===== config.mk =====
export PLATFORM = ihp-sg13g2
export DESIGN_NAME = bram_result_writer
export DESIGN_NICKNAME = d
export VERILOG_FILES = /design/src/rtl/bram_result_writer.sv
export SDC_FILE = /design/constraint.sdc
export NUM_CORES = 1
export LEC_CHECK = 0
export ABC_AREA = 1
export BUFFER_PORTS_ARGS = -buffer_cell sg13g2_buf_2
export CAP_MARGIN = 30
export CELL_PAD_IN_SITES_DETAIL_PLACEMENT = 2
export CELL_PAD_IN_SITES_GLOBAL_PLACEMENT = 2
export CORE_UTILIZATION = 30
export DETAILED_ROUTE_END_ITERATION = 16
export PLACE_DENSITY_LB_ADDON = 0.08
export SETUP_SLACK_MARGIN = 0.3
export SYNTH_ARGS = -nofsm -noshare
export SYNTH_HDL_FRONTEND = slang
export SYNTH_SLANG_ARGS = --single-unit

===== constraint.sdc =====
create_clock -name clk -period 1.3 [get_ports clk]
set_clock_uncertainty 0.2 [all_clocks]
set_input_delay 0.195 -clock clk [delete_from_list [all_inputs] [get_ports clk]]
set_output_delay 0.195 -clock clk [all_outputs]
set_load 0.01 [all_outputs]

===== src/rtl/bram_result_writer.sv =====
// Burst writer: takes len producer words and writes them to consecutive BRAM addresses from base_addr.
// Optional macro BRAM_WRITE_VERIFY_EN reads each word back and checks it before accepting the next one.
module bram_result_writer #(
  parameter int DATA_W = 11,
  parameter int ADDR_W = 8,
  parameter int RD_LAT = 1
) (
  input  logic              clk,
  input  logic              reset,
  input  logic              start,
  input  logic [ADDR_W-1:0] base_addr,
  input  logic [ADDR_W:0]   len,
  input  logic              in_valid,
  input  logic [DATA_W-1:0] in_data,
  output logic              in_ready,
  output logic              bram_ena,
  output logic              bram_wea,
  output logic [ADDR_W-1:0] bram_addra,
  output logic [DATA_W-1:0] bram_dina,
  input  logic [DATA_W-1:0] bram_douta,
  output logic [2:0]        state,
  output logic [ADDR_W:0]   words_written
);

  typedef enum logic [2:0] {
    ST_IDLE  = 3'd0,
    ST_BUSY  = 3'd1,
    ST_DONE  = 3'd2,
    ST_ERROR = 3'd3
  } state_e;

  state_e            state_q, state_d;
  logic [ADDR_W-1:0] addr_q, addr_d;
  logic [ADDR_W:0]   len_q, len_d;
  logic [ADDR_W:0]   ww_q, ww_d;
  logic              ena_q, ena_d;
  logic              wea_q, wea_d;
  logic [ADDR_W-1:0] addra_q, addra_d;
  logic [DATA_W-1:0] dina_q, dina_d;
  logic              words_left;
  logic              verify_busy;
  logic              accept;

  // words_written doubles as the accepted-word count: it moves on the edge that accepts a word.
  assign words_left = (ww_q < len_q);
  assign accept     = in_valid & in_ready;

`ifdef BRAM_WRITE_VERIFY_EN
  logic [RD_LAT-1:0] pipe_q, pipe_d;
  logic              rd_now;
  logic              cmp_now;
  logic              cmp_ok;

  assign rd_now      = ena_q & ~wea_q;
  assign cmp_now     = pipe_q[RD_LAT-1];
  assign cmp_ok      = (bram_douta == dina_q);
  assign verify_busy = ena_q | (|pipe_q);
  assign pipe_d      = RD_LAT'({pipe_q, rd_now});

  always_ff @(posedge clk or negedge reset) begin
    if (!reset) begin
      pipe_q <= '0;
    end else begin
      pipe_q <= pipe_d;
    end
  end
`else
  logic unused_cfg;
  assign unused_cfg  = ^{bram_douta, 2'(RD_LAT)};
  assign verify_busy = 1'b0;
`endif

  assign in_ready      = (state_q == ST_BUSY) && words_left && !verify_busy;
  assign bram_ena      = ena_q;
  assign bram_wea      = wea_q;
  assign bram_addra    = addra_q;
  assign bram_dina     = dina_q;
  assign state         = state_q;
  assign words_written = ww_q;

  always_comb begin
    state_d = state_q;
    addr_d  = addr_q;
    len_d   = len_q;
    ww_d    = ww_q;
    ena_d   = 1'b0;
    wea_d   = 1'b0;
    addra_d = addra_q;
    dina_d  = dina_q;
    case (state_q)
      ST_BUSY: begin
        if (accept) begin
          ena_d   = 1'b1;
          wea_d   = 1'b1;
          addra_d = addr_q;
          dina_d  = in_data;
          addr_d  = addr_q + ADDR_W'(1);
          ww_d    = ww_q + (ADDR_W+1)'(1);
        end
`ifdef BRAM_WRITE_VERIFY_EN
        // Read-back reuses the held address/data registers of the write just issued.
        if (wea_q) begin
          ena_d = 1'b1;
        end
        if (cmp_now) begin
          if (!cmp_ok) begin
            state_d = ST_ERROR;
            ww_d    = ww_q - (ADDR_W+1)'(1);
          end else if (!words_left) begin
            state_d = ST_DONE;
          end
        end
`else
        if (wea_q && !words_left) begin
          state_d = ST_DONE;
        end
`endif
      end
      default: begin
        if (start) begin
          addr_d  = base_addr;
          len_d   = len;
          ww_d    = '0;
          state_d = (len == '0) ? ST_DONE : ST_BUSY;
        end
      end
    endcase
  end

  always_ff @(posedge clk or negedge reset) begin
    if (!reset) begin
      state_q <= ST_IDLE;
      addr_q  <= '0;
      len_q   <= '0;
      ww_q    <= '0;
      ena_q   <= 1'b0;
      wea_q   <= 1'b0;
      addra_q <= '0;
      dina_q  <= '0;
    end else begin
      state_q <= state_d;
      addr_q  <= addr_d;
      len_q   <= len_d;
      ww_q    <= ww_d;
      ena_q   <= ena_d;
      wea_q   <= wea_d;
      addra_q <= addra_d;
      dina_q  <= dina_d;
    end
  end

endmodule


Word-level counts from Yosys, hierarchy flattened
Cells that the tools add are included.
Widths: inputs -> output; s select.
{"block": "totals", "ff_bits": 49, "input_bits": 43, "output_inout_bits": 34, "word_cells": 36}
{"block": "op_classes", "addsub": 2, "magnitude_cmp": 1, "n_eq_ne": 3, "n_mux": 12, "bitwise": 2, "n_reduce_logical": 9}
{"operator": "$mux 9", "n": 3}
{"operator": "$mux 8", "n": 3}
{"operator": "$add 9x1->9 const B", "n": 1}
{"operator": "$logic_not 9->1", "n": 1}
{"operator": "$lt 9x9->1", "n": 1}
{"operator": "$mux 3", "n": 3}
{"operator": "$add 8x1->8 const B", "n": 1}
{"operator": "$reduce_and 2->1", "n": 4}
{"operator": "$eq 3x1->1 const B", "n": 1}
{"operator": "$logic_and 1x1->1", "n": 2}
{"operator": "$mux 1", "n": 2}
{"operator": "$mux 2", "n": 1}
{"operator": "$ne 2x1->1 const B", "n": 1}
{"operator": "$ne 2x2->1 const B", "n": 1}
{"operator": "$reduce_bool 2->1", "n": 1}
{"operator": "$and 1x1->1", "n": 1}
{"operator": "$logic_not 1->1", "n": 1}
{"operator": "$not 1->1", "n": 1}

Logic depth before layout (Yosys ltp)
Gate-level depths: netlist (run 1).
{"block": "depth", "depth_word": 5, "ltp_mapped": 17, "ltp_nobuf": 16}

Least setup slack after synthesis (run 1)
No wires, ideal clock.
{"block": "synth_path", "path_type": "reg2reg", "startpoint": "register ww_q[0], in the netlist words_written[0]", "endpoint": "register addr_q[0]", "setup_time_ps": 120, "arrival_time_ps": 1071, "required_ps": 980, "setup_slack_ps": -91, "stages_incl_launch_ff": 18, "path_buffers": 2, "period_less_slack_ps": 1391, "cell_sequence": "dfrbpq_1 > inv_1 > nand2_2 > nand2_2 > nand2_2 > nand2_2 > nand2_2 > nand2_1 > nand2_1 > nand2_1 > nand2_2 > nand2_2 > nand4_1 > buf_4 > buf_16 > nand2_2 > nand2_1 > nand2_1"}
{"block": "synth_between", "elab_chain_len": 5}
{"element": "start: declaration", "line": "35", "rtl": "logic [ADDR_W:0] ww_q, ww_d;"}
{"element": "start signal: assignment", "line": "144", "rtl": "ww_q <= ww_d;"}
{"element": "$lt 9x9->1", "line": "45", "rtl": "assign words_left = (ww_q < len_q);"}
{"element": "$logic_and 1x1->1", "line": "73", "rtl": "assign in_ready = (state_q == ST_BUSY) && words_left && !verify_busy;"}
{"element": "$and 1x1->1", "line": "46", "rtl": "assign accept = in_valid & in_ready;"}
{"element": "$ne 2x2->1 (no line)"}
{"element": "$reduce_and 2->1 (no line)"}
{"element": "end signal: assignment", "line": "142", "rtl": "addr_q <= addr_d;"}
{"element": "end: declaration", "line": "33", "rtl": "logic [ADDR_W-1:0] addr_q, addr_d;"}
Every way passes these cells.
A chain may end at the register's enable or synchronous reset.

Final worst setup path (run 1)
{"block": "layout_path", "startpoint": "register ww_q[3], in the netlist words_written[3]", "endpoint": "output in_ready"}
{"block": "layout_between", "elab_chain_len": 2}
{"element": "$lt 9x9->1", "line": "45"}
{"element": "$logic_and 1x1->1", "line": "73"}
{"element": "end: declaration", "line": "15", "rtl": "output logic in_ready,"}
Every way passes these cells.

==> impl_results.html, run 1 <==
<table>
<tr><th>Metric</th><th>Value</th></tr>
<tr><th colspan="2">Run status</th></tr>
<tr><td>Outcome</td><td>finished, violations left</td></tr>
<tr><td>Violated checks</td><td>negative setup slack</td></tr>
<tr><th colspan="2">Drt</th></tr>
<tr><td>Detailed-routing wirelength on Metal2</td><td>6867 um</td></tr>
<tr><td>Antenna viol nets, final</td><td>0</td></tr>
<tr><td>DR iter-0 viols</td><td>69</td></tr>
<tr><td>Max Used Layer</td><td>Metal4</td></tr>
<tr><td>Routed wire length</td><td>12,110 um</td></tr>
<tr><td>Post-DR vias/cell</td><td>4.984</td></tr>
<tr><td>Average detailed-routed wire length per instance</td><td>24.66 um</td></tr>
<tr><td>Metal3 Wirelength</td><td>5201 um</td></tr>
<tr><td>Number of vias in the routed layout</td><td>2,447</td></tr>
<tr><td>Metal4 WL</td><td>39 um</td></tr>
<tr><td>DRC violation count after routing</td><td>0</td></tr>
<tr><td>Number of optimization iterations in the first detailed-route pass</td><td>4</td></tr>
<tr><th colspan="2">Place</th></tr>
<tr><td>Routability cong.</td><td>0.4723</td></tr>
<tr><td>Placed instance count</td><td>423</td></tr>
<tr><td>DP Worst Slack</td><td>-0.2789 ns</td></tr>
<tr><td>Total half-perimeter wirelength after legalization and detailed placement</td><td>8499 um</td></tr>
<tr><td>Quantity of I/O buffers inserted on ports</td><td>64</td></tr>
<tr><td>Dpl cell area</td><td>5688 sq um</td></tr>
<tr><th colspan="2">Timing</th></tr>
<tr><td>Fmax</td><td>0.6397 GHz</td></tr>
<tr><td>Final setup vio count</td><td>40</td></tr>
<tr><td>Pins over their fanout limit</td><td>0</td></tr>
<tr><td>Unrepaired setup endpoints after global routing</td><td>true</td></tr>
<tr><td>Final-report max-slew violation count</td><td>0</td></tr>
<tr><td>Time the final worst path needs with I/O delays and setup</td><td>1.563 ns</td></tr>
<tr><td>Normalized max-slew margin</td><td>88.71%</td></tr>
<tr><td>Tcrit/Tclk final</td><td>120.3%</td></tr>
<tr><td>Slew @ Worst Pin</td><td>0.2830 ns</td></tr>
<tr><td>Setup Total Neg Slack</td><td>-7.458 ns</td></tr>
<tr><td>Hold violation count in the final report</td><td>0</td></tr>
<tr><td>Final critical-path setup slack</td><td>-0.2633 ns</td></tr>
<tr><th colspan="2">Pwr</th></tr>
<tr><td>Highest ir drop seen on vdd</td><td>14,300 uV</td></tr>
<tr><td>Cell area power density</td><td>891.5 nW/um^2</td></tr>
<tr><td>Cell leakage power</td><td>0.5181 uW</td></tr>
<tr><th colspan="2">Finish</th></tr>
<tr><td>Area of all placed cells without fillers</td><td>7270 sq um</td></tr>
<tr><td>Syn-to-layout area delta</td><td>61.25%</td></tr>
<tr><td>Share of post-route cells with drive strength above 1</td><td>41.14%</td></tr>
<tr><td>Final instance count without filler cells</td><td>491</td></tr>
<tr><td>Commonest non-fill, non-tap cell in the layout</td><td>sg13g2_buf_2</td></tr>
<tr><td>Highest-count cells in the layout ignoring fill and taps</td><td>sg13g2_buf_2, sg13g2_buf_1, sg13g2_nand2_2</td></tr>
<tr><td>Net count, final</td><td>529</td></tr>
<tr><td>Count of inserted antenna diode cells</td><td>0</td></tr>
<tr><th colspan="2">Logic synthesis</th></tr>
<tr><td>Average cell area after synthesis</td><td>15.18 sq um</td></tr>
<tr><td>Syn nets</td><td>340</td></tr>
<tr><td>Top post-synthesis cells by area</td><td>sg13g2_dfrbpq_1, sg13g2_nand2_1, sg13g2_o21ai_1, sg13g2_inv_1, sg13g2_nand3_1</td></tr>
<tr><td>Number of warnings reported in the yosys synthesis log</td><td>1</td></tr>
<tr><td>Proportion of synthesized chip area in sequential cells</td><td>52.15%</td></tr>
<tr><td>Number of flip-flops and latches in the synthesized netlist</td><td>48</td></tr>
<tr><td>Post-synth top area cell</td><td>sg13g2_dfrbpq_1</td></tr>
<tr><td>Cell area after synthesis</td><td>4509 sq um</td></tr>
<tr><td>Distinct cells, synth</td><td>27</td></tr>
<tr><td>Post-synthesis instance total</td><td>297</td></tr>
<tr><td>Synth top area share</td><td>52.15%</td></tr>
<tr><th colspan="2">Die</th></tr>
<tr><td>Count of boundary I/O pins</td><td>77</td></tr>
<tr><td>Std-Cell Core Area</td><td>14,750 sq um</td></tr>
<tr><td>Die boundary width</td><td>157.6 um</td></tr>
<tr><td>TAP cells</td><td>0</td></tr>
<tr><td>Starting density of the core</td><td>30.57%</td></tr>
<tr><td>Standard-cell rows</td><td>32</td></tr>
<tr><td>DIE AREA</td><td>24,840 sq um</td></tr>
<tr><td>Vertical die dimension</td><td>157.6 um</td></tr>
<tr><th colspan="2">Critical path</th></tr>
<tr><td>FF-to-FF path depth</td><td>14</td></tr>
<tr><td>Worst EP arrival</td><td>1.17 ns</td></tr>
<tr><td>Crit path buf inv count</td><td>3</td></tr>
<tr><td>Crit path capture type</td><td>output pin</td></tr>
<tr><td>Required arrival time at the worst endpoint</td><td>0.90 ns</td></tr>
<tr><td>Largest stage delay on the critical path</td><td>0.20 ns</td></tr>
<tr><td>Maximum fanout along the worst path</td><td>3</td></tr>
<tr><td>Number of stages on the worst setup path</td><td>12</td></tr>
<tr><td>R2R Path Start</td><td>words_written[3]</td></tr>
<tr><td>Crit path launch type</td><td>flip-flop</td></tr>
<tr><td>Library cell appearing most often on the critical path</td><td>sg13g2_nand2_2</td></tr>
<tr><td>Worst setup path startpoint</td><td>words_written[3]</td></tr>
<tr><td>Cell Chain, Critical Path</td><td>buf_1, a22oi_1, nand2_2, nand2_2, nand2_2, nand2_2, nand2_2, nand2_2, buf_2, nand2_2, nor2_2, buf_2</td></tr>
<tr><td>Critical Path End</td><td>in_ready</td></tr>
<tr><td>Max stage delay cell, worst path</td><td>sg13g2_dfrbpq_2</td></tr>
<tr><td>Endpoint of the worst register-to-register path</td><td>bram_dina[10]</td></tr>
<tr><td>Kind of cell adding the most delay to the critical path</td><td>simple AND/OR/NAND/NOR gates</td></tr>
<tr><td>Setup CP Type</td><td>reg -&gt; out</td></tr>
<tr><td>Slack of the worst reg-to-reg path</td><td>-0.22 ns</td></tr>
<tr><th colspan="2">GRT</th></tr>
<tr><td>Initial antenna violation count</td><td>0</td></tr>
<tr><td>Total global-route track usage</td><td>6.582%</td></tr>
<tr><td>Largest net degree at the start of global routing</td><td>9</td></tr>
<tr><td>Overflow left after global routing</td><td>0</td></tr>
<tr><td>Vias in the first global route</td><td>2,842</td></tr>
<tr><td>Wire length of the first global-routing pass</td><td>18,340 um</td></tr>
<tr><th colspan="2">Clock network</th></tr>
<tr><td>Number of H-tree branching levels</td><td>3</td></tr>
<tr><td>TritonCTS clock tree</td><td>done</td></tr>
<tr><td>Clock-pin transition on the worst setup and hold timing paths</td><td>0.06 ns</td></tr>
<tr><td>Root buffer cell</td><td>sg13g2_buf_4</td></tr>
<tr><td>Maximum number of buffers from clock root to sink</td><td>2</td></tr>
<tr><td>Sink Count</td><td>48</td></tr>
<tr><td>Later-pin clock latency in the skew report</td><td>0.25 ns</td></tr>
<tr><td>Number of buffers created by CTS</td><td>9</td></tr>
<tr><th colspan="2">Run</th></tr>
<tr><td>Number of max-cap violations</td><td>0</td></tr>
<tr><th colspan="2">Min path</th></tr>
<tr><td>Beginning of the worst hold path</td><td>base_addr[7]</td></tr>
<tr><td>Worst hold-check path type</td><td>in -&gt; reg</td></tr>
</table>
==> cells by family after synthesis <==
| family | share of synthesized area [%] |
|---|---|
| xor+xnor | 2.897 |
| other cells | 0.1610 |
| simple gates | 24.99 |
| compound gates | 7.925 |
| mux | 2.012 |
| flops | 52.15 |
| buf+inv | 9.859 |
==> synth_stat cells <==
cell,number
sg13g2_a21o_1,2
sg13g2_a21oi_1,5
sg13g2_a22oi_1,3
sg13g2_buf_1,5
sg13g2_buf_16,1
sg13g2_buf_2,3
sg13g2_buf_4,1
sg13g2_buf_8,3
sg13g2_dfrbpq_1,48
sg13g2_inv_1,40
sg13g2_inv_2,3
sg13g2_inv_4,1
sg13g2_mux2_1,5
sg13g2_nand2_1,76
sg13g2_nand2_2,8
sg13g2_nand2b_1,4
sg13g2_nand3_1,21
sg13g2_nand4_1,1
sg13g2_nor2_1,15
sg13g2_nor2_2,6
sg13g2_nor2b_1,2
sg13g2_nor3_1,4
sg13g2_nor4_1,2
sg13g2_o21ai_1,28
sg13g2_tielo,1
sg13g2_xnor2_1,8
sg13g2_xor2_1,1
==> per-layer routing <==
| layer | global-route usage, % | vias up |
|---|---|---|
| Metal2 | 16.22 | 1098 |
| Metal5 | 0 | - |
| Metal3 | 10.69 | 4 |
| Metal4 | 0 | 0 |
| Metal1 | - | 1345 |
==> worst min-delay path by stage <==
stage,depth (start not counted),to,slack (ns)
2_1_floorplan,2,addr_q[5],0.07
3_3_place_gp,2,bram_dina[5],0.08
3_5_place_dp,2,bram_addra[0],0.08
4_1_cts,1,bram_addra[3],0.003
5_1_grt,4,addr_q[6],0.002
6_report,5,addr_q[7],0.02
==> tightest hold or removal path: cells and delay by family <==
kind	cells	cell delay, ns
compound gates	1	0.06
buf+inv	1	0.06
simple gates	3	0.13
==> per-stage QoR <==
step | power (uW) | hold WS (ns) | utilization (%)
after floorplan | 4130 | 0.07465 | -
after global placement | 4994 | 0.07737 | 38.57
after detailed placement | 5061 | 0.08143 | 38.57
after CTS | 6313 | 0.003364 | 46.84
after global routing | 6887 | 0.002460 | 49.30
final | 6481 | 0.02062 | 49.30
==> final cells by class <==
type | instances | area [sq um]
clock buffers | 16 | 181.4
fillers | 969 | 7477
inverters | 44 | 274.0
multi-input cells | 191 | 1885
flip-flops and latches | 48 | 2375
tie cells | 1 | 7.258
repair buffers | 191 | 2547
==> registers in the layout, summed over array words and instances, names as in the netlist <==
signal	flops
bram_wea	1
bram_addra	8
words_written	9
state	2
len_q	9
addr_q	8
bram_dina	11
==> power breakdown <==
| group | internal, uW | switching [uW] | total (uW) |
|---|---|---|---|
| Sequential | 2830 | 238 | 3070 |
| Clock | 316 | 382 | 698 |
| Combinational | 1500 | 1220 | 2720 |
==> timing repair <==
item / in CTS / in global routing
endpoints found under the hold margin: 22 / 3
gates resized for setup: 81 / 40
hold buffers: 22 / 1
pin swaps: 9 / 12
setup buffers: 16 / 13
endpoints found under the setup margin: 58 / 62
No activity file was read; power rests on OpenSTA's default activity.
==> run 2: changes to the inputs <==
- BUFFER_PORTS_ARGS: -buffer_cell sg13g2_buf_2 -> not set
- CORE_UTILIZATION: 30 -> 35
- DONT_BUFFER_PORTS: not set -> 1
==> run 2 against run 1 <==
Net effect: the flow finishes with violations (negative hold slack, negative setup slack); fmax is 2.2% higher; register-to-register slack about the same; total power decreased by 5.4%; via count fell by 9.6%; critical path depth rose by 5; sequential share of layout area rose by 4.1 points; final cell count is 15% lower; non-clock buffer count is 75 lower; flip-flop and latch count is the same; critical path type is now reg -> reg; critical endpoint is now bram_dina[0]; highest routed layer unchanged.
==> impl_results.html, run 2 (synthesized netlist as in run 1, its figures left out) <==
<table>
<tr><th>Metric</th><th>Value</th></tr>
<tr><th colspan="2">Critical path</th></tr>
<tr><td>Maximum fanout along the worst path</td><td>8</td></tr>
<tr><td>Worst EP arrival</td><td>1.43 ns</td></tr>
<tr><td>Required arrival time at the worst endpoint</td><td>1.21 ns</td></tr>
<tr><td>Cell Chain, Critical Path</td><td>inv_4, nor2_2, nor2_2, nand2_2, nand2_2, nand2_2, nand2_2, nand2_2, nand2_2, nand2_2, nand2_2, nand4_1, buf_2, buf_8, buf_16, buf_8, o21ai_1</td></tr>
<tr><td>FF-to-FF path depth</td><td>17</td></tr>
<tr><td>Max stage delay cell, worst path</td><td>sg13g2_dfrbpq_2</td></tr>
<tr><td>Setup CP Type</td><td>reg -&gt; reg</td></tr>
<tr><td>Library cell appearing most often on the critical path</td><td>sg13g2_nand2_2</td></tr>
<tr><td>Crit path launch type</td><td>flip-flop</td></tr>
<tr><td>Largest stage delay on the critical path</td><td>0.21 ns</td></tr>
<tr><td>Crit path capture type</td><td>flip-flop</td></tr>
<tr><th colspan="2">Finish</th></tr>
<tr><td>Final instance count without filler cells</td><td>416</td></tr>
<tr><td>Syn-to-layout area delta</td><td>42.78%</td></tr>
<tr><td>Highest-count cells in the layout ignoring fill and taps</td><td>sg13g2_buf_1, sg13g2_nand2_2, sg13g2_nand2_1</td></tr>
<tr><td>Share of post-route cells with drive strength above 1</td><td>28.61%</td></tr>
<tr><td>Max reg flops</td><td>11</td></tr>
<tr><td>Count of inserted antenna diode cells</td><td>0</td></tr>
<tr><td>Net count, final</td><td>454</td></tr>
<tr><td>Layout filler cell count</td><td>769</td></tr>
<tr><td>Commonest non-fill, non-tap cell in the layout</td><td>sg13g2_buf_1</td></tr>
<tr><th colspan="2">Pwr</th></tr>
<tr><td>Highest ir drop seen on vdd</td><td>11,190 uV</td></tr>
<tr><td>Cell area power density</td><td>952.1 nW/um^2</td></tr>
<tr><td>Cell leakage power</td><td>0.4143 uW</td></tr>
<tr><th colspan="2">Drt</th></tr>
<tr><td>Post-DR vias/cell</td><td>5.315</td></tr>
<tr><td>Antenna viol nets, final</td><td>0</td></tr>
<tr><td>DRC violation count after routing</td><td>0</td></tr>
<tr><td>Number of optimization iterations in the first detailed-route pass</td><td>4</td></tr>
<tr><td>DR iter-0 viols</td><td>58</td></tr>
<tr><td>Average detailed-routed wire length per instance</td><td>25.87 um</td></tr>
<tr><td>Number of vias in the routed layout</td><td>2,211</td></tr>
<tr><td>Routed wire length</td><td>10,760 um</td></tr>
<tr><th colspan="2">Clock network</th></tr>
<tr><td>Later-pin clock latency in the skew report</td><td>0.23 ns</td></tr>
<tr><td>TritonCTS clock tree</td><td>done</td></tr>
<tr><td>Sink Count</td><td>48</td></tr>
<tr><td>Clock-pin transition on the worst setup and hold timing paths</td><td>0.05 ns</td></tr>
<tr><td>Number of H-tree branching levels</td><td>3</td></tr>
<tr><td>Maximum number of buffers from clock root to sink</td><td>2</td></tr>
<tr><td>Root buffer cell</td><td>sg13g2_buf_4</td></tr>
<tr><td>Number of buffers created by CTS</td><td>9</td></tr>
<tr><th colspan="2">Timing</th></tr>
<tr><td>Normalized max-slew margin</td><td>91.90%</td></tr>
<tr><td>Pins over their fanout limit</td><td>0</td></tr>
<tr><td>Tcrit/Tclk final</td><td>117.6%</td></tr>
<tr><td>Slew @ Worst Pin</td><td>0.2030 ns</td></tr>
<tr><td>Final critical-path setup slack</td><td>-0.2294 ns</td></tr>
<tr><td>Worst Hold Slack</td><td>-0.1385 ns</td></tr>
<tr><td>Unrepaired setup endpoints after global routing</td><td>true</td></tr>
<tr><td>Hold violation count in the final report</td><td>48</td></tr>
<tr><td>Time the final worst path needs with I/O delays and setup</td><td>1.529 ns</td></tr>
<tr><td>Final setup vio count</td><td>40</td></tr>
<tr><td>Setup Total Neg Slack</td><td>-7.701 ns</td></tr>
<tr><td>Fmax</td><td>0.6538 GHz</td></tr>
<tr><td>Final-report max-slew violation count</td><td>0</td></tr>
<tr><th colspan="2">GRT</th></tr>
<tr><td>Metal2 usage in global routing</td><td>17.42%</td></tr>
<tr><td>Largest net degree at the start of global routing</td><td>49</td></tr>
<tr><td>Metal3 GRT Util</td><td>10.49%</td></tr>
<tr><td>Total global-route track usage</td><td>6.779%</td></tr>
<tr><td>Wire length of the first global-routing pass</td><td>16,760 um</td></tr>
<tr><td>Vias in the first global route</td><td>2,529</td></tr>
<tr><td>Metal4 track utilization from global routing</td><td>0%</td></tr>
<tr><td>Overflow left after global routing</td><td>0</td></tr>
<tr><td>Initial antenna violation count</td><td>0</td></tr>
<tr><td>Most used routing layer</td><td>Metal2</td></tr>
<tr><th colspan="2">Die</th></tr>
<tr><td>DIE AREA</td><td>22,050 sq um</td></tr>
<tr><td>Count of boundary I/O pins</td><td>77</td></tr>
<tr><td>Die boundary width</td><td>148.5 um</td></tr>
<tr><td>TAP cells</td><td>0</td></tr>
<tr><td>Std-Cell Core Area</td><td>12,370 sq um</td></tr>
<tr><td>Standard-cell rows</td><td>29</td></tr>
<tr><td>Vertical die dimension</td><td>148.5 um</td></tr>
<tr><td>Starting density of the core</td><td>36.46%</td></tr>
<tr><th colspan="2">Place</th></tr>
<tr><td>Quantity of I/O buffers inserted on ports</td><td>0</td></tr>
<tr><td>Total half-perimeter wirelength after legalization and detailed placement</td><td>7532 um</td></tr>
<tr><td>Placed instance count</td><td>358</td></tr>
<tr><td>Routability cong.</td><td>0.4858</td></tr>
<tr><th colspan="2">Run status</th></tr>
<tr><td>Violated checks</td><td>negative hold slack, negative setup slack</td></tr>
<tr><td>Outcome</td><td>finished, violations left</td></tr>
<tr><th colspan="2">Run</th></tr>
<tr><td>Number of max-cap violations</td><td>0</td></tr>
<tr><th colspan="2">Min path</th></tr>
<tr><td>Worst hold-check path type</td><td>in -&gt; async</td></tr>
</table>
-- run 2: changes by cell type in the layout (fill, tap and decap cells not counted), sizes merged --
| cell | delta |
|---|---|
| buf | -80 |
| dlygate4sd3 | +5 |
-- run 2: through the flow --
| stage | total power, uW | setup WS [ns] | util (%) | area [sq um] | hold WS [ns] |
|---|---|---|---|---|---|
| 2_1_floorplan | 4130 | -0.05790 | - | 4560 | 0.07465 |
| 3_5_place_dp | 4713 | -0.2294 | 40.48 | 5006 | 0.09966 |
| 6_report | 6129 | -0.2294 | 52.06 | 6437 | -0.1385 |
| 3_3_place_gp | 4655 | -0.2299 | 40.48 | 5006 | 0.08881 |
| 4_1_cts | 5738 | -0.2239 | 48.19 | 5958 | -0.1355 |
| 5_1_grt | 6491 | -0.3252 | 52.06 | 6437 | -0.1578 |
-- run 2: final cells by class --
| class | instances | area, sq um | area share (%) |
|---|---|---|---|
| flip-flops and latches | 48 | 2370 | 36.81 |
| tie cells | 1 | 7.258 | 0.1127 |
| inverters | 44 | 266.7 | 4.143 |
| multi-input cells | 191 | 1867 | 29.00 |
| repair buffers | 116 | 1745 | 27.11 |
| clock buffers | 16 | 181.4 | 2.818 |
-- run 2: power breakdown --
group	internal [uW]	switching (uW)
logic	1280	1010
clock network	316	360
registers	2830	339
-- run 2: path summary, 6_finish.rpt --
check / startpoint / to / slack, ns
setup / recovery: words_written[1] / bram_dina[0] / -0.23
hold / removal: reset / bram_addra[1] / -0.14
setup reg to reg: words_written[1] / bram_dina[0] / -0.23
hold reg to reg: addr_q[5] / addr_q[5] / 0.12
max in group asynchronous: reset / words_written[2] / 1.01
min in group clk: start / words_written[5] / 0.05
-- run 2: timing repair --
action | in CTS | in global routing
gates resized for setup | 53 | 48
endpoints found under the setup margin | 46 | 57
hold endpoints to repair | 76 | 49
gates cloned | 0 | 0
pin swaps | 8 | 9
hold buffers | 27 | 1
setup buffers | 10 | 4
-- run 2: layer usage --
metal / vias to the layer above / wire (um)
Metal1: 1201 / -
Metal2: 1006 / 6232
Metal3: 4 / 4486
Metal4: 0 / 41
Metal5: - / 0
-- run 2: critical path, delay by kind of cell, from the launching register on --
family,cells,cell delay (ns)
flip-flops,1,0.21
AO/OA/AOI/OAI,1,0.07
AND/OR/NAND/NOR,11,0.51
buffers and inverters,5,0.40
